===== config.mk =====
export PLATFORM = ihp-sg13g2
export DESIGN_NAME = alu_issue_queue_flat
export DESIGN_NICKNAME = d
export VERILOG_FILES = /design/src/rtl/alu_rs_pkg.sv /design/src/rtl/alu_issue_queue_if.sv /design/src/rtl/alu_rs_entry.sv /design/src/rtl/alu_issue_queue.sv /design/src/flat_wrapper.sv
export SDC_FILE = /design/constraint.sdc
export NUM_CORES = 1
export LEC_CHECK = 0
export CORE_MARGIN = 30
export CORE_UTILIZATION = 45
export CTS_BUF_LIST = sg13g2_buf_4 sg13g2_buf_8 sg13g2_buf_16
export DETAILED_ROUTE_END_ITERATION = 10
export DONT_BUFFER_PORTS = 1
export PLACE_DENSITY = 0.6
export SLEW_MARGIN = 20
export SYNTH_ARGS = -nofsm -noshare
export SYNTH_HDL_FRONTEND = slang
export SYNTH_SLANG_ARGS = --single-unit

===== constraint.sdc =====
create_clock -name clk -period 4 [get_ports clk]
set_clock_uncertainty 0.1 [all_clocks]
set_input_delay 0.6 -clock clk [delete_from_list [all_inputs] [get_ports clk]]
set_output_delay 0.6 -clock clk [all_outputs]
set_load 0.02 [all_outputs]

===== src/rtl/alu_rs_pkg.sv =====
// Shared types for the ALU reservation station: entry layout and the issue bubble encoding.
package alu_rs_pkg;

    localparam int RS_WIDTH = 31;
    localparam int RS_ROB   = 2;
    localparam int RS_CTRL  = 3;

    typedef struct packed {
        logic                     rdy;
        logic [RS_ROB:0]          tag;
        logic signed [RS_WIDTH:0] val;
    } rs_operand_t;

    typedef struct packed {
        logic            busy;
        rs_operand_t     op1;
        rs_operand_t     op2;
        logic [RS_CTRL:0] ctrl;
        logic [RS_ROB:0]  rob;
    } rs_entry_t;

    localparam logic [RS_CTRL:0] INFO_BUBBLE = '1;

    // Distance from the ROB head; wraps naturally at the tag width.
    function automatic logic [RS_ROB:0] rs_age(input logic [RS_ROB:0] rob,
                                               input logic [RS_ROB:0] head);
        return rob - head;
    endfunction

endpackage


===== src/rtl/alu_issue_queue_if.sv =====
// Dispatch, CDB, commit and issue signals of the ALU reservation station.
interface alu_issue_queue_if
    import alu_rs_pkg::*;
#(
    parameter int DEPTH   = 8,
    parameter int WIDTH   = RS_WIDTH,
    parameter int ROB     = RS_ROB,
    parameter int C_WIDTH = RS_CTRL
);
    localparam int CNT_W = $clog2(DEPTH + 1);

    logic                    dispatchValid;
    logic                    ready1;
    logic                    ready2;
    logic signed [WIDTH:0]   value1;
    logic signed [WIDTH:0]   value2;
    logic [ROB:0]            rob1;
    logic [ROB:0]            rob2;
    logic [ROB:0]            robInstr;
    logic [C_WIDTH:0]        ALUControl;
    logic                    cdbValid;
    logic [ROB:0]            cdbRob;
    logic signed [WIDTH:0]   cdbValue;
    logic [ROB:0]            robHead;
    logic                    clear;
    logic                    validCommit;
    logic                    execute;
    logic                    full;
    logic [CNT_W-1:0]        freeCount;
    logic                    issueValid;
    logic signed [WIDTH:0]   src1;
    logic signed [WIDTH:0]   src2;
    logic [C_WIDTH:0]        instrInfo;
    logic [ROB:0]            instrRob;

    modport slave (
        input  dispatchValid, ready1, ready2, value1, value2, rob1, rob2, robInstr,
               ALUControl, cdbValid, cdbRob, cdbValue, robHead, clear, validCommit, execute,
        output full, freeCount, issueValid, src1, src2, instrInfo, instrRob
    );

    modport master (
        output dispatchValid, ready1, ready2, value1, value2, rob1, rob2, robInstr,
               ALUControl, cdbValid, cdbRob, cdbValue, robHead, clear, validCommit, execute,
        input  full, freeCount, issueValid, src1, src2, instrInfo, instrRob
    );

endinterface


===== src/rtl/alu_rs_entry.sv =====
// One reservation-station slot: operand storage, CDB wakeup with dispatch bypass, issue request.
module alu_rs_entry
    import alu_rs_pkg::*;
#(
    parameter int WIDTH   = RS_WIDTH,
    parameter int ROB     = RS_ROB,
    parameter int C_WIDTH = RS_CTRL
) (
    input  logic                  clk,
    input  logic                  rst,
    input  logic                  flush_i,
    input  logic                  alloc_i,
    input  logic                  issue_i,
    input  logic                  ready1_i,
    input  logic                  ready2_i,
    input  logic signed [WIDTH:0] value1_i,
    input  logic signed [WIDTH:0] value2_i,
    input  logic [ROB:0]          rob1_i,
    input  logic [ROB:0]          rob2_i,
    input  logic [ROB:0]          rob_instr_i,
    input  logic [C_WIDTH:0]      ctrl_i,
    input  logic                  cdb_valid_i,
    input  logic [ROB:0]          cdb_rob_i,
    input  logic signed [WIDTH:0] cdb_value_i,
    output rs_entry_t             entry_o,
    output logic                  req_o
);

    logic                  busy_q, busy_d;
    logic                  rdy1_q, rdy1_d;
    logic                  rdy2_q, rdy2_d;
    logic [ROB:0]          tag1_q, tag1_d;
    logic [ROB:0]          tag2_q, tag2_d;
    logic signed [WIDTH:0] val1_q, val1_d;
    logic signed [WIDTH:0] val2_q, val2_d;
    logic [C_WIDTH:0]      ctrl_q, ctrl_d;
    logic [ROB:0]          rob_q, rob_d;

    logic hit1, hit2, byp1, byp2;

    assign hit1 = cdb_valid_i && (cdb_rob_i == tag1_q);
    assign hit2 = cdb_valid_i && (cdb_rob_i == tag2_q);
    assign byp1 = cdb_valid_i && !ready1_i && (cdb_rob_i == rob1_i);
    assign byp2 = cdb_valid_i && !ready2_i && (cdb_rob_i == rob2_i);

    always_comb begin
        busy_d = busy_q;
        rdy1_d = rdy1_q;
        rdy2_d = rdy2_q;
        tag1_d = tag1_q;
        tag2_d = tag2_q;
        val1_d = val1_q;
        val2_d = val2_q;
        ctrl_d = ctrl_q;
        rob_d  = rob_q;
        if (busy_q && !rdy1_q && hit1) begin
            rdy1_d = 1'b1;
            val1_d = cdb_value_i;
        end
        if (busy_q && !rdy2_q && hit2) begin
            rdy2_d = 1'b1;
            val2_d = cdb_value_i;
        end
        // An operand whose producer broadcasts in the dispatch cycle is captured ready.
        if (alloc_i) begin
            busy_d = 1'b1;
            rdy1_d = ready1_i | byp1;
            rdy2_d = ready2_i | byp2;
            tag1_d = rob1_i;
            tag2_d = rob2_i;
            val1_d = byp1 ? cdb_value_i : value1_i;
            val2_d = byp2 ? cdb_value_i : value2_i;
            ctrl_d = ctrl_i;
            rob_d  = rob_instr_i;
        end
        if (issue_i || flush_i) begin
            busy_d = 1'b0;
        end
    end

    always_ff @(posedge clk or posedge rst) begin
        if (rst) begin
            busy_q <= 1'b0;
            rdy1_q <= 1'b0;
            rdy2_q <= 1'b0;
        end else begin
            busy_q <= busy_d;
            rdy1_q <= rdy1_d;
            rdy2_q <= rdy2_d;
        end
    end

    // Payload is only meaningful while busy, so it carries no reset.
    always_ff @(posedge clk) begin
        tag1_q <= tag1_d;
        tag2_q <= tag2_d;
        val1_q <= val1_d;
        val2_q <= val2_d;
        ctrl_q <= ctrl_d;
        rob_q  <= rob_d;
    end

    assign req_o = busy_q & rdy1_q & rdy2_q;

    always_comb begin
        entry_o.busy     = busy_q;
        entry_o.op1.rdy  = rdy1_q;
        entry_o.op1.tag  = tag1_q;
        entry_o.op1.val  = val1_q;
        entry_o.op2.rdy  = rdy2_q;
        entry_o.op2.tag  = tag2_q;
        entry_o.op2.val  = val2_q;
        entry_o.ctrl     = ctrl_q;
        entry_o.rob      = rob_q;
    end

endmodule


===== src/rtl/alu_issue_queue.sv =====
// Age-ordered ALU reservation station with self-managed free slots and a registered issue stage.
// Build option ALU_RS_AGE_SELECT_EN: oldest-first select by ROB age; undefined gives lowest-index select.
module alu_issue_queue
    import alu_rs_pkg::*;
#(
    parameter int DEPTH   = 8,
    parameter int WIDTH   = RS_WIDTH,
    parameter int ROB     = RS_ROB,
    parameter int C_WIDTH = RS_CTRL
) (
    input  logic              clk,
    input  logic              globalReset,
    alu_issue_queue_if.slave  bus
);

    localparam int CNT_W = $clog2(DEPTH + 1);
    localparam int IDX_W = (DEPTH > 1) ? $clog2(DEPTH) : 1;

    rs_entry_t          entries [DEPTH];
    logic [DEPTH-1:0]   req;
    logic [DEPTH-1:0]   busy;
    logic [DEPTH-1:0]   alloc_vec;
    logic [DEPTH-1:0]   issue_vec;
    logic [CNT_W-1:0]   free_cnt;
    logic               full;
    logic               flush;
    logic               alloc_found;
    logic               sel_found;
    logic [IDX_W-1:0]   sel_idx;
    rs_entry_t          sel_entry;
    logic               do_issue;

    logic                  issue_valid_q, issue_valid_d;
    logic signed [WIDTH:0] src1_q, src1_d;
    logic signed [WIDTH:0] src2_q, src2_d;
    logic [C_WIDTH:0]      info_q, info_d;
    logic [ROB:0]          irob_q, irob_d;

    assign flush = bus.clear & bus.validCommit;
    assign full  = &busy;

    // Lowest free slot; full is taken from the current state so a slot freed this cycle is not reused.
    always_comb begin
        free_cnt    = '0;
        alloc_vec   = '0;
        alloc_found = 1'b0;
        for (int i = 0; i < DEPTH; i++) begin
            if (!busy[i]) begin
                free_cnt = free_cnt + CNT_W'(1);
                if (!alloc_found && bus.dispatchValid && !flush) begin
                    alloc_vec[i] = 1'b1;
                    alloc_found  = 1'b1;
                end
            end
        end
    end

`ifdef ALU_RS_AGE_SELECT_EN
    logic [ROB:0] best_age;

    // Strict compare keeps the lower index on equal age.
    always_comb begin
        sel_found = 1'b0;
        sel_idx   = '0;
        best_age  = '0;
        for (int i = 0; i < DEPTH; i++) begin
            if (req[i] && (!sel_found || (rs_age(entries[i].rob, bus.robHead) < best_age))) begin
                sel_found = 1'b1;
                sel_idx   = IDX_W'(i);
                best_age  = rs_age(entries[i].rob, bus.robHead);
            end
        end
    end
`else
    logic unused_head;
    assign unused_head = ^bus.robHead;

    always_comb begin
        sel_found = 1'b0;
        sel_idx   = '0;
        for (int i = 0; i < DEPTH; i++) begin
            if (req[i] && !sel_found) begin
                sel_found = 1'b1;
                sel_idx   = IDX_W'(i);
            end
        end
    end
`endif

    assign do_issue  = bus.execute & sel_found & ~flush;
    assign sel_entry = entries[sel_idx];

    always_comb begin
        issue_vec = '0;
        for (int i = 0; i < DEPTH; i++) begin
            issue_vec[i] = do_issue && (sel_idx == IDX_W'(i));
        end
    end

    for (genvar g = 0; g < DEPTH; g++) begin : g_entry
        alu_rs_entry #(
            .WIDTH   (WIDTH),
            .ROB     (ROB),
            .C_WIDTH (C_WIDTH)
        ) u_entry (
            .clk         (clk),
            .rst         (globalReset),
            .flush_i     (flush),
            .alloc_i     (alloc_vec[g]),
            .issue_i     (issue_vec[g]),
            .ready1_i    (bus.ready1),
            .ready2_i    (bus.ready2),
            .value1_i    (bus.value1),
            .value2_i    (bus.value2),
            .rob1_i      (bus.rob1),
            .rob2_i      (bus.rob2),
            .rob_instr_i (bus.robInstr),
            .ctrl_i      (bus.ALUControl),
            .cdb_valid_i (bus.cdbValid),
            .cdb_rob_i   (bus.cdbRob),
            .cdb_value_i (bus.cdbValue),
            .entry_o     (entries[g]),
            .req_o       (req[g])
        );
        assign busy[g] = entries[g].busy;
    end

    always_comb begin
        issue_valid_d = issue_valid_q;
        src1_d        = src1_q;
        src2_d        = src2_q;
        info_d        = info_q;
        irob_d        = irob_q;
        if (flush || (bus.execute && !sel_found)) begin
            issue_valid_d = 1'b0;
            src1_d        = '0;
            src2_d        = '0;
            info_d        = INFO_BUBBLE;
            irob_d        = '0;
        end else if (do_issue) begin
            issue_valid_d = 1'b1;
            src1_d        = sel_entry.op1.val;
            src2_d        = sel_entry.op2.val;
            info_d        = sel_entry.ctrl;
            irob_d        = sel_entry.rob;
        end
    end

    always_ff @(posedge clk or posedge globalReset) begin
        if (globalReset) begin
            issue_valid_q <= 1'b0;
            src1_q        <= '0;
            src2_q        <= '0;
            info_q        <= INFO_BUBBLE;
            irob_q        <= '0;
        end else begin
            issue_valid_q <= issue_valid_d;
            src1_q        <= src1_d;
            src2_q        <= src2_d;
            info_q        <= info_d;
            irob_q        <= irob_d;
        end
    end

    assign bus.full       = full;
    assign bus.freeCount  = free_cnt;
    assign bus.issueValid = issue_valid_q;
    assign bus.src1       = src1_q;
    assign bus.src2       = src2_q;
    assign bus.instrInfo  = info_q;
    assign bus.instrRob   = irob_q;

endmodule


===== src/flat_wrapper.sv =====
// flat-port wrapper written by rule: the top's interface ports become plain ports
module alu_issue_queue_flat import alu_rs_pkg::*;
#(
    parameter int DEPTH   = 8,
    parameter int WIDTH   = RS_WIDTH,
    parameter int ROB     = RS_ROB,
    parameter int C_WIDTH = RS_CTRL
)
  (clk, globalReset, bus_dispatchValid, bus_ready1, bus_ready2, bus_value1, bus_value2, bus_rob1, bus_rob2, bus_robInstr, bus_ALUControl, bus_cdbValid, bus_cdbRob, bus_cdbValue, bus_robHead, bus_clear, bus_validCommit, bus_execute, bus_full, bus_freeCount, bus_issueValid, bus_src1, bus_src2, bus_instrInfo, bus_instrRob);
  alu_issue_queue_if #(.DEPTH(DEPTH), .WIDTH(WIDTH), .ROB(ROB), .C_WIDTH(C_WIDTH)) bus_i ();
  input  logic clk;
  input  logic globalReset;
  input wire logic [$bits(bus_i.dispatchValid)-1:0] bus_dispatchValid;
  input wire logic [$bits(bus_i.ready1)-1:0] bus_ready1;
  input wire logic [$bits(bus_i.ready2)-1:0] bus_ready2;
  input wire logic [$bits(bus_i.value1)-1:0] bus_value1;
  input wire logic [$bits(bus_i.value2)-1:0] bus_value2;
  input wire logic [$bits(bus_i.rob1)-1:0] bus_rob1;
  input wire logic [$bits(bus_i.rob2)-1:0] bus_rob2;
  input wire logic [$bits(bus_i.robInstr)-1:0] bus_robInstr;
  input wire logic [$bits(bus_i.ALUControl)-1:0] bus_ALUControl;
  input wire logic [$bits(bus_i.cdbValid)-1:0] bus_cdbValid;
  input wire logic [$bits(bus_i.cdbRob)-1:0] bus_cdbRob;
  input wire logic [$bits(bus_i.cdbValue)-1:0] bus_cdbValue;
  input wire logic [$bits(bus_i.robHead)-1:0] bus_robHead;
  input wire logic [$bits(bus_i.clear)-1:0] bus_clear;
  input wire logic [$bits(bus_i.validCommit)-1:0] bus_validCommit;
  input wire logic [$bits(bus_i.execute)-1:0] bus_execute;
  output wire logic [$bits(bus_i.full)-1:0] bus_full;
  output wire logic [$bits(bus_i.freeCount)-1:0] bus_freeCount;
  output wire logic [$bits(bus_i.issueValid)-1:0] bus_issueValid;
  output wire logic [$bits(bus_i.src1)-1:0] bus_src1;
  output wire logic [$bits(bus_i.src2)-1:0] bus_src2;
  output wire logic [$bits(bus_i.instrInfo)-1:0] bus_instrInfo;
  output wire logic [$bits(bus_i.instrRob)-1:0] bus_instrRob;
  assign bus_i.dispatchValid = bus_dispatchValid;
  assign bus_i.ready1 = bus_ready1;
  assign bus_i.ready2 = bus_ready2;
  assign bus_i.value1 = bus_value1;
  assign bus_i.value2 = bus_value2;
  assign bus_i.rob1 = bus_rob1;
  assign bus_i.rob2 = bus_rob2;
  assign bus_i.robInstr = bus_robInstr;
  assign bus_i.ALUControl = bus_ALUControl;
  assign bus_i.cdbValid = bus_cdbValid;
  assign bus_i.cdbRob = bus_cdbRob;
  assign bus_i.cdbValue = bus_cdbValue;
  assign bus_i.robHead = bus_robHead;
  assign bus_i.clear = bus_clear;
  assign bus_i.validCommit = bus_validCommit;
  assign bus_i.execute = bus_execute;
  assign bus_full = bus_i.full;
  assign bus_freeCount = bus_i.freeCount;
  assign bus_issueValid = bus_i.issueValid;
  assign bus_src1 = bus_i.src1;
  assign bus_src2 = bus_i.src2;
  assign bus_instrInfo = bus_i.instrInfo;
  assign bus_instrRob = bus_i.instrRob;
  alu_issue_queue #(.DEPTH(DEPTH), .WIDTH(WIDTH), .ROB(ROB), .C_WIDTH(C_WIDTH)) u_core (.clk(clk), .globalReset(globalReset), .bus(bus_i));
endmodule

Yosys cells after proc, flatten, opt, wreduce, memory -nomap -nowiden
Cells that the tools add are included.
- $add $sub $neg: 7
- order comparisons: 1
- equal/unequal tests: 25
- muxes and demuxes: 146
- bitwise gates (word level): 23
- reduce and logical (&&, ||, !) cells: 153
- operators with widths (kind ; number):
    32-bit two-way mux ; 38
    80-bit binary-select mux with 3-bit select ; 1
    75-bit two-way mux ; 2
    1-bit two-way mux ; 88
    1-bit logical AND ; 83
    3-bit == test ; 18
    2-bit nonzero test ; 25
    4-bit two-way mux ; 9
    1-bit logical NOT ; 34
    4-bit by 1-bit adder with 4-bit output (second input constant) ; 6
    1-bit bitwise AND ; 19
    3-bit two-way mux ; 6
    3-bit == test (second input constant) ; 4
    1-bit logical OR ; 9
    8-bit AND reduction ; 1
    3-bit by 2-bit == test with 1-bit output (second input constant) ; 2
    4-bit >= comparator (second input constant) ; 1
    2-bit two-way mux ; 2
    3-bit NOT with 4-bit output ; 1
    3-bit by 1-bit == test with 1-bit output (second input constant) ; 1
    3-bit logical NOT ; 1
    1-bit by 1-bit adder with 2-bit output (second input constant) ; 1
    1-bit bitwise OR ; 2
    1-bit NOT ; 1
- register bits after elaboration: 712
- input bits: 124
- output and inout port bits: 77
- logic and storage cells: 432

Longest topological paths before layout
Gate-level depths: netlist of the first run.
- depth after elaboration: 42
- mapped depth: 13
- gate-level depth less buffers: 7

Hierarchy
From an unflattened synthesis of the first run, not the netlist that was laid out.
- cells, all modules: 3371
- area total of the unflattened synthesis: 81614.5 um^2
- by module, submodules not included (module ; times used ; cells an instance ; area each (um^2) ; sequential area each (um^2)):
    alu_rs_entry ; 8 ; 344 ; 8594.8 ; 3919.1
    alu_issue_queue ; 1 ; 619 ; 12856.0 ; 3527.2

Worst setup path after synthesis of the first run
OpenSTA, ideal clock, no wires.
- path kind: register to output
- from: register u_core.g_entry[3].u_entry.busy_q
- to: output bus_freeCount[2]
- arrival time: 1.372 ns
- required time: 3.300 ns
- slack: 1.928 ns
- cell stages (with the launch flop): 11
- buffers on the path: 3
- path through: dfrbpq_1 > buf_8 > buf_16 > xnor2_1 > xnor2_1 > mux2_1 > buf_1 > a221oi_1 > nor3_1 > or3_1 > xnor2_1
- longest elaborated chain between the ends: 9
- ends and longest elaborated chain (element ; RTL line ; RTL):
    start, declared ; alu_rs_entry.sv:29 ; logic busy_q, busy_d;
    start signal, assigned ; alu_rs_entry.sv:87 ; busy_q <= busy_d;
    4-bit two-way mux * ; alu_issue_queue.sv:48 ; if (!busy[i]) begin
    4-bit by 1-bit adder with 4-bit output ; alu_issue_queue.sv:49 ; free_cnt = free_cnt + CNT_W'(1);
    4-bit two-way mux * ; alu_issue_queue.sv:48 ;
    4-bit by 1-bit adder with 4-bit output ; alu_issue_queue.sv:49 ;
    4-bit two-way mux * ; alu_issue_queue.sv:48 ;
    4-bit by 1-bit adder with 4-bit output ; alu_issue_queue.sv:49 ;
    4-bit two-way mux * ; alu_issue_queue.sv:48 ;
    4-bit by 1-bit adder with 4-bit output ; alu_issue_queue.sv:49 ;
    4-bit two-way mux * ; alu_issue_queue.sv:48 ;
    end, declared ; flat_wrapper.sv:30 ; output wire logic [$bits(bus_i.freeCount)-1:0] bus_freeCount;
Mark *: on every way between the ends. The rest lies on a longest branch, timed or not.

Worst setup path in the final report of the first run
- from: register u_core.g_entry[0].u_entry.busy_q
- to: register u_core.g_entry[7].u_entry.val2_q[8]
- longest elaborated chain between the ends: 37
- elaborated cells on any way between the ends: 38
- those cells by class: 16 x mux; 22 x reduce/logical
- ends and longest elaborated chain (element ; RTL line ; RTL):
    start, declared ; alu_rs_entry.sv:29 ;
    start signal, assigned ; alu_rs_entry.sv:87 ;
    1-bit two-way mux * ; alu_issue_queue.sv:48 ;
    1-bit logical NOT ; alu_issue_queue.sv:50 ; if (!alloc_found && bus.dispatchValid && !flush) begin
    1-bit logical AND (2 in series) ; alu_issue_queue.sv:50 ;
    1-bit two-way mux ; alu_issue_queue.sv:50 ;
    1-bit two-way mux * ; alu_issue_queue.sv:48 ;
    1-bit logical NOT ; alu_issue_queue.sv:50 ;
    1-bit logical AND (2 in series) ; alu_issue_queue.sv:50 ;
    1-bit two-way mux ; alu_issue_queue.sv:50 ;
    (+17 left out) ; -- ;
    1-bit logical AND (2 in series) ; alu_issue_queue.sv:50 ;
    1-bit two-way mux ; alu_issue_queue.sv:50 ;
    1-bit two-way mux * ; alu_issue_queue.sv:48 ;
    1-bit logical NOT * ; alu_issue_queue.sv:50 ;
    1-bit logical AND * (2 in series) ; alu_issue_queue.sv:50 ;
    1-bit two-way mux * ; alu_issue_queue.sv:50 ;
    1-bit two-way mux * ; alu_issue_queue.sv:48 ;
    32-bit two-way mux or 2-bit nonzero test (tied branches) ; -- ;
    end signal, assigned ; alu_rs_entry.sv:98 ; val2_q <= val2_d;
    end, declared ; alu_rs_entry.sv:35 ; logic signed [WIDTH:0] val2_q, val2_d;
Marked as above.
A chain may end at the register's enable or synchronous reset.

==> reports/results.ini, run 1 <==
[worst_setup_path]
cp.arrival_ns=3.19
r2r_slack_ns=0.94
setup.worst_path.start_class=register
path_class=register to register
r2r_end=u_core.g_entry[7].u_entry.val2_q[8]$_DFFE_PP_
crit_start=u_core.g_entry[0].u_entry.busy_q$_DFFE_PP0P_
r2r_start=u_core.g_entry[0].u_entry.busy_q$_DFFE_PP0P_
worst-endpoint-required_ns=4.14
critPathMaxStageDelay_ns=0.35
path_cells=buf_1 > nand3_1 > nor4_2 > nand4_1 > nor2_2 > buf_1 > buf_1 > nand2b_2 > buf_2 > buf_1 > nor2_2 > nor3_2
crit_path_max_fanout=8
endpoint_kind=register
critical-path-slowest-cell=nand2b_2
worst-r2r-cell-count=12
cp_common_cell=buf_1

[floorplanning]
row_count=103
dieHeight_um=453.3
die_x_um=453.3
initial_core_util=0.4553
die_area_sq_um=205500
ios=201
core-area_sq_um=152900
num_tap_cells=0

[placed_design]
dpl_worst_slack_ns=0.8924
gp_congestion=0.5053
dp_hpwl_um=125500
io_buffers=0

[sta]
tns_ns=0
fmax_mhz=326.9
finalHoldViolCount=0
fin_hold_ws_ns=0.1807
setup_violations=0
rsz0062_at_grt=false
tightest_slew_ns=0.9927
finalCritPeriodShare=0.7648
slew_headroom=0.6041
slew_violations=0
fin_ws_ns=0.9407
finalWorstPathRequiredPeriod_ns=3.059
drv_fanout=1

[drt]
vias=28170
firstDrtPassIters=5
viasPerCell=6.111
metal4_wirelength_um=4043
wirelength_um=163500
wl_per_cell_um=35.48
ant_nets=0
initialDrtViolationCount=1328
drc=0
route.metal3.wl_um=75840
wl_metal2_um=83650

[clocking]
cts_tree=done
ctsResizeCount=0
cts-buffers-inserted=106
cts_setup_buffers=0
htreeDepth=4
cts_root_buffer=buf_16
clk_latency_ns=0.35
cts_buffer_depth=3
hold_buffers=0
clkTransAtPathRegs_ns=0.03
cts_sinks=712

[synthesis]
synthesis.area_per_instance_sq_um=17.52
synth_cell_types=37
syn_area_sq_um=69610
syn_inst=3974
ys_dominant_reg_cell=dfrbpq_1
synth-seq-cells=712
yosysSeqAreaShare=0.5011
yosysWarnings=1

[run]
cap_viol_max_count=0

[finish]
final_util=0.5020
drive_gt1_frac=0.06074
antenna_cells=0
layout.nets=4729
area_delta_synth_final_pct=10.25
n_fill_cell=8566

[global_route]
grt_pass1_wl_um=237200
grt_max_degree=19
grt_pass1_vias=28930
grt_antenna_before_repair=1
gr-total-overflow=0
grtUsageTotal=0.1021

[min_path]
whs_path_depth=2
hold_class=register to register
hold_start=u_core.bus.instrInfo[2]$_DFFE_PP1P_
hold_end=u_core.bus.instrInfo[2]$_DFFE_PP1P_

[status]
status=complete, but fails checks
violations=max-fanout violations

[power_and_ir_drop]
pwr_density_cell_nw_per_um2=308.8
max-vdd-ir-drop_mv=9.576
p_leak_uw=5.189

==> metal layers <==
layer | vias to the layer above | GRT usage | part of all wire
Metal3 | 513 | 0.1734 | 0.46
Metal5 | - | 0 | 0.000079
Metal4 | 2 | 0.002306 | 0.025
Metal2 | 13160 | 0.2388 | 0.51
Metal1 | 14490 | - | -
==> power breakdown <==
group	total (uW)	switching, uW	internal (uW)
sequential	13400	973	12500
combinational	3950	1980	1970
clock	6310	2210	4100
==> flip-flops by register name, indices dropped and copies added, names as in the netlist <==
signal / flops
u_core.g_entry.u_entry.rdy1_q: 8
u_core.bus.instrInfo: 4
u_core.g_entry.u_entry.tag1_q: 24
u_core.bus.instrRob: 3
u_core.g_entry.u_entry.ctrl_q: 32
u_core.bus.src1: 32
u_core.g_entry.u_entry.rdy2_q: 8
u_core.bus.issueValid: 1
u_core.g_entry.u_entry.val1_q: 256
u_core.bus.src2: 32
u_core.g_entry.u_entry.rob_q: 24
u_core.g_entry.u_entry.busy_q: 8
u_core.g_entry.u_entry.val2_q: 256
u_core.g_entry.u_entry.tag2_q: 24
==> worst max-delay path by stage <==
stage,to,depth (start not counted)
floorplan,u_core.bus.instrInfo[0]$_DFFE_PP1P_,1
global route,u_core.bus.src2[24]$_DFFE_PP0P_,11
CTS,u_core.bus.src2[26]$_DFFE_PP0P_,11
detailed placement,u_core.g_entry[1].u_entry.val2_q[6]$_DFFE_PP_,8
finish,u_core.g_entry[7].u_entry.val2_q[8]$_DFFE_PP_,12
global placement,u_core.g_entry[1].u_entry.val2_q[8]$_DFFE_PP_,8
==> cell usage after synthesis (all sizes together), types with 35 or more instances <==
| master | count | area (sq um) |
|---|---|---|
| nor2 | 1368 | 10160 |
| inv | 241 | 1312 |
| mux2 | 181 | 3284 |
| mux4 | 138 | 5258 |
| a22oi | 68 | 737.7 |
| a21oi | 35 | 333.8 |
| buf | 455 | 5225 |
| nand3 | 37 | 335.7 |
| a221oi | 105 | 1524 |
| nor3 | 438 | 4351 |
| dfrbpq | 712 | 34880 |
| xor2 | 42 | 609.6 |
==> worst max-delay path, delay by kind of cell, from the launching register on <==
kind / cells / cell delay, ns
flip-flops: 1 / 0.25
buffers and inverters: 5 / 1.20
AND/OR/NAND/NOR: 7 / 1.38
==> layout make-up <==
| class | count | area, sq um | share of cell area |
|---|---|---|---|
| Clock buffer | 113 | 5126 | 0.06679 |
| Inverter | 241 | 1312 | 0.01709 |
| Multi-Input combinational cell | 2565 | 28180 | 0.3673 |
| Sequential cell | 712 | 34880 | 0.4545 |
| Tie cell | 616 | 4471 | 0.05825 |
| Timing Repair Buffer | 363 | 2771 | 0.03610 |
==> kinds of logic (layout without fill, tap and decap cells) <==
| family | after synthesis | count (layout) | share of synthesized area |
|---|---|---|---|
| xor+xnor | 63 | 63 | 0.01314 |
| buf+inv | 696 | 717 | 0.09392 |
| flops | 712 | 712 | 0.5011 |
| simple gates | 1949 | 1949 | 0.2282 |
| other cells | 1 | 616 | 0.0001043 |
| compound gates | 234 | 234 | 0.04078 |
| mux | 319 | 319 | 0.1227 |
==> cell usage in the layout, fill, tap and decap left out, types with 8 or more instances in the layout <==
cell type / n
a22oi_1: 68
a221oi_1: 105
and2_1: 13
nand3_1: 37
or2_1: 16
buf_1: 320
a21oi_1: 32
nor3_2: 52
mux4_1: 138
inv_1: 241
dfrbpq_1: 712
xor2_1: 42
nor4_1: 19
nor3_1: 386
tiehi: 616
nand2_1: 25
buf_2: 34
xnor2_1: 21
nor2_2: 65
mux2_1: 181
buf_4: 8
o21ai_1: 24
nor2_1: 1303
buf_16: 113
nand2b_1: 14
==> per-stage QoR <==
stage          total power [uW]  instances  area, sq um
2_1_floorplan             16440       4589        74070
3_3_place_gp              17370       4497        71620
3_5_place_dp              17470       4497        71620
4_1_cts                   23740       4610        76740
5_1_grt                   24550       4610        76740
6_report                  23700       4610        76740
(Power assumes the default switching activity.)
==> run 2: changes to the inputs <==
ABC_AREA = 1   (was default)
clock period = 3.1 ns   (was 4 ns; I/O delays follow)
==> reports/results.ini, run 2 <==
[global_route]
grt_max_degree=20  ; +1
grt_pass1_vias=37060  ; +28%
grt_pass1_wl_um=302400  ; +27%
gr-total-overflow=0  ; unchanged
grt_antenna_before_repair=1  ; unchanged
grtUsageTotal=0.1256  ; +0.02342

[sta]
finalWorstPathRequiredPeriod_ns=2.755  ; -0.3045 ns
slew_headroom=0.6569  ; +0.05277
slew_violations=0  ; unchanged
drv_fanout=1  ; unchanged
finalCritPeriodShare=0.8887  ; +0.1238
setup_violations=0  ; unchanged
tns_ns=0  ; unchanged
finalHoldViolCount=0  ; unchanged
tightest_slew_ns=0.8604  ; -0.1323 ns
fmax_mhz=363.0  ; +11%
rsz0062_at_grt=false

[min_path]
hold_start=bus_execute
hold_class=input port to register
whs_path_depth=1  ; -1
hold_end=u_core.g_entry[7].u_entry.busy_q$_DFFE_PP0P_

[drt]
wl_per_cell_um=36.09  ; +1.7%
viasPerCell=6.436  ; +5.3%
drc=0  ; unchanged
initialDrtViolationCount=2494  ; +88%
wirelength_um=211900  ; +30%
firstDrtPassIters=5  ; unchanged
vias=37790  ; +34%
ant_nets=0  ; unchanged

[synthesis]
synth-xor-area-share=0.01163  ; -0.001505
synth_most_common_cell=nand2_1
synth_top_area_frac=0.4819  ; -0.01918
yosysSeqAreaShare=0.4819  ; -0.01918
syn_inst=4979  ; +25%
synth-seq-cells=712  ; unchanged
yosysWarnings=1  ; unchanged
synth_compound_area_frac=0.1247  ; +0.08391
synthesis.area_per_instance_sq_um=14.54  ; -17%
synth_common_cells=1237 x nand2_1, 712 x dfrbpq_1, 654 x nand3_1
synth_comb_area_leader=simple AND/OR/NAND/NOR gates
synth.mux.area_fraction=0  ; -0.1227
synth.area.top_cells=dfrbpq_1 48%, nand2_1 12%, nand3_1 8.2%, a22oi_1 4.3%, o21ai_1 4.1%
yosys.area.top_type=dfrbpq_1
ys_dominant_reg_cell=dfrbpq_1
synth_cell_types=30  ; -19%
synth-simple-area-share=0.2904  ; +0.06219
syn_area_sq_um=72390  ; +4.0%

[worst_setup_path]
setup.worst_path.start_class=register
r2r_end=u_core.bus.instrRob[1]$_DFFE_PP0P_
worst-r2r-cell-count=15  ; +3
worst-endpoint-required_ns=3.24  ; -0.90 ns
r2r_slack_ns=0.35  ; -0.60 ns
r2r_start=u_core.g_entry[5].u_entry.busy_q$_DFFE_PP0P_
cp.arrival_ns=2.90  ; -0.29 ns
path_class=register to register
crit_path_max_fanout=8  ; unchanged
endpoint_kind=register

[finish]
layout.nets=5991  ; +27%
multiInputGateArea_sq_um=30900  ; +9.6%
n_fill_cell=9436  ; +10%
drive_gt1_frac=0.04598  ; -0.01476
area_delta_synth_final_pct=12.92
antenna_cells=0  ; unchanged
largestRegisters=u_core.g_entry.u_entry.val1_q (256), u_core.g_entry.u_entry.val2_q (256)
final_common_cell=nand2_1
most-common-layout-cells=1237 x nand2_1, 712 x dfrbpq_1, 654 x nand3_1, 616 x tiehi, 572 x buf_1
seqCellArea_sq_um=34880  ; unchanged

[clocking]
cts_tree=done
cts_setup_buffers=0  ; unchanged
ctsResizeCount=0  ; unchanged
clkTransAtPathRegs_ns=0.03  ; about the same
cts_sinks=712  ; unchanged
clk_latency_ns=0.36  ; about the same
htreeDepth=4  ; unchanged
cts_buffer_depth=3  ; unchanged
cts-buffers-inserted=106  ; unchanged
cts_root_buffer=buf_16

[power_and_ir_drop]
max-vdd-ir-drop_mv=28.03  ; +190%
switching_share=0.2531  ; +0.03553
power_uw=31200  ; +32%
power.switching_uw=7896  ; +53%
seqPwrFrac=0.546  ; -0.021
pwr_density_cell_nw_per_um2=381.7  ; +24%
combPwrFrac=0.191  ; +0.024
p_clk_frac=0.263  ; -0.003
p_leak_uw=5.293  ; +2.0%
internal_power_uw=23300  ; +26%

[floorplanning]
die_area_sq_um=212600  ; +3.5%
dieHeight_um=461.1  ; +1.7%
row_count=106  ; +2.9%
die_x_um=461.1  ; +1.7%
num_tap_cells=0  ; unchanged
core-area_sq_um=160600  ; +5.1%
ios=201  ; unchanged
initial_core_util=0.4508  ; -0.004598

[placed_design]
gp_congestion=0.5023  ; -0.59%
dp_hpwl_um=166700  ; +33%
io_buffers=0  ; unchanged

[status]
status=complete, but fails checks
violations=max-fanout violations

[run]
cap_viol_max_count=0  ; unchanged

==> run 2: cell types whose count changed after synthesis, sizes merged, moves of 138 or more <==
cell	before	now
nor3	438	12
nand2	25	1239
nand3	37	654
o21ai	24	330
a21oi	35	304
mux2	181	0
mux4	138	0
a22oi	68	287
nor2	1368	346
nand4	2	202
==> run 2: cell type report <==
| class | count | share of cell area |
|---|---|---|
| clock buffers | 113 | 0.06271 |
| inverters | 197 | 0.01401 |
| multi-input cells | 3569 | 0.3780 |
| flip-flops and latches | 712 | 0.4267 |
| tie cells | 616 | 0.05469 |
| repair buffers | 665 | 0.06390 |
==> run 2: power by group through the flow <==
| stage | registers [uW] | clock network, uW | logic (uW) |
|---|---|---|---|
| floorplan | 16600 | 0 | 4560 |
| global placement | 17100 | 0 | 5740 |
| detailed placement | 17200 | 0 | 5840 |
| CTS | 17100 | 8190 | 5880 |
| global route | 17200 | 8540 | 6670 |
| finish | 17000 | 8190 | 5970 |
==> run 2: worst max path at each step <==
| stage | from | end | cells after the start |
|---|---|---|---|
| after global routing | u_core.g_entry[3].u_entry.busy_q$_DFFE_PP0P_ | u_core.bus.src1[4]$_DFFE_PP0P_ | 16 |
| after floorplan | globalReset | u_core.bus.instrInfo[0]$_DFFE_PP1P_ | 1 |
| final | u_core.g_entry[5].u_entry.busy_q$_DFFE_PP0P_ | u_core.bus.instrRob[1]$_DFFE_PP0P_ | 15 |
| after global placement | bus_validCommit | u_core.g_entry[7].u_entry.val1_q[18]$_DFFE_PP_ | 12 |
| after CTS | u_core.g_entry[5].u_entry.busy_q$_DFFE_PP0P_ | u_core.bus.src1[18]$_DFFE_PP0P_ | 13 |
| after detailed placement | bus_validCommit | u_core.g_entry[7].u_entry.val1_q[18]$_DFFE_PP_ | 12 |
==> run 2: cell families after synthesis <==
group | Yosys count
compound gates | 925
xor+xnor | 58
buf+inv | 697
flops | 712
other cells | 1
simple gates | 2586
==> run 2: layer usage <==
layer,part of all wire,vias up,GRT usage,routed length [um]
Metal4,0.053,40,0.004925,11190
Metal5,0.0032,-,0.0006146,679
Metal3,0.48,1423,0.2200,101800
Metal1,-,18630,-,-
Metal2,0.46,17700,0.2822,98190
==> run 2: worst max-delay path: stages (launching register included) <==
cell,delay [ns]
dfrbpq_1,0.29
inv_2,0.11
nor3_2,0.17
nand3_1,0.41
nand3_1,0.39
buf_8,0.18
buf_8,0.09
buf_1,0.17
buf_1,0.16
buf_1,0.16
nand2_1,0.07
nand2_1,0.04
nand2_1,0.05
nand3_1,0.05
nand3_1,0.11
nand2_1,0.05
==> run 2: timing repair <==
| action | in CTS | in global routing |
|---|---|---|
| endpoints found under the setup margin | 0 | 0 |
| hold buffers | 0 | 1 |
| endpoints found under the hold margin | 0 | 1 |
==> run 2: per-stage QoR <==
stage,hold WS [ns],cell area (sq um),utilization,cells,worst slack (ns)
floorplan,0.1656,76850,-,5594,0.6722
global placement,0.1753,76600,0.4770,5758,0.3775
detailed placement,0.1817,76600,0.4770,5758,0.3457
CTS,0.01161,81730,0.5089,5871,0.4331
global route,0.005136,81740,0.5090,5872,0.1481
finish,0.1075,81740,0.5090,5872,0.3452
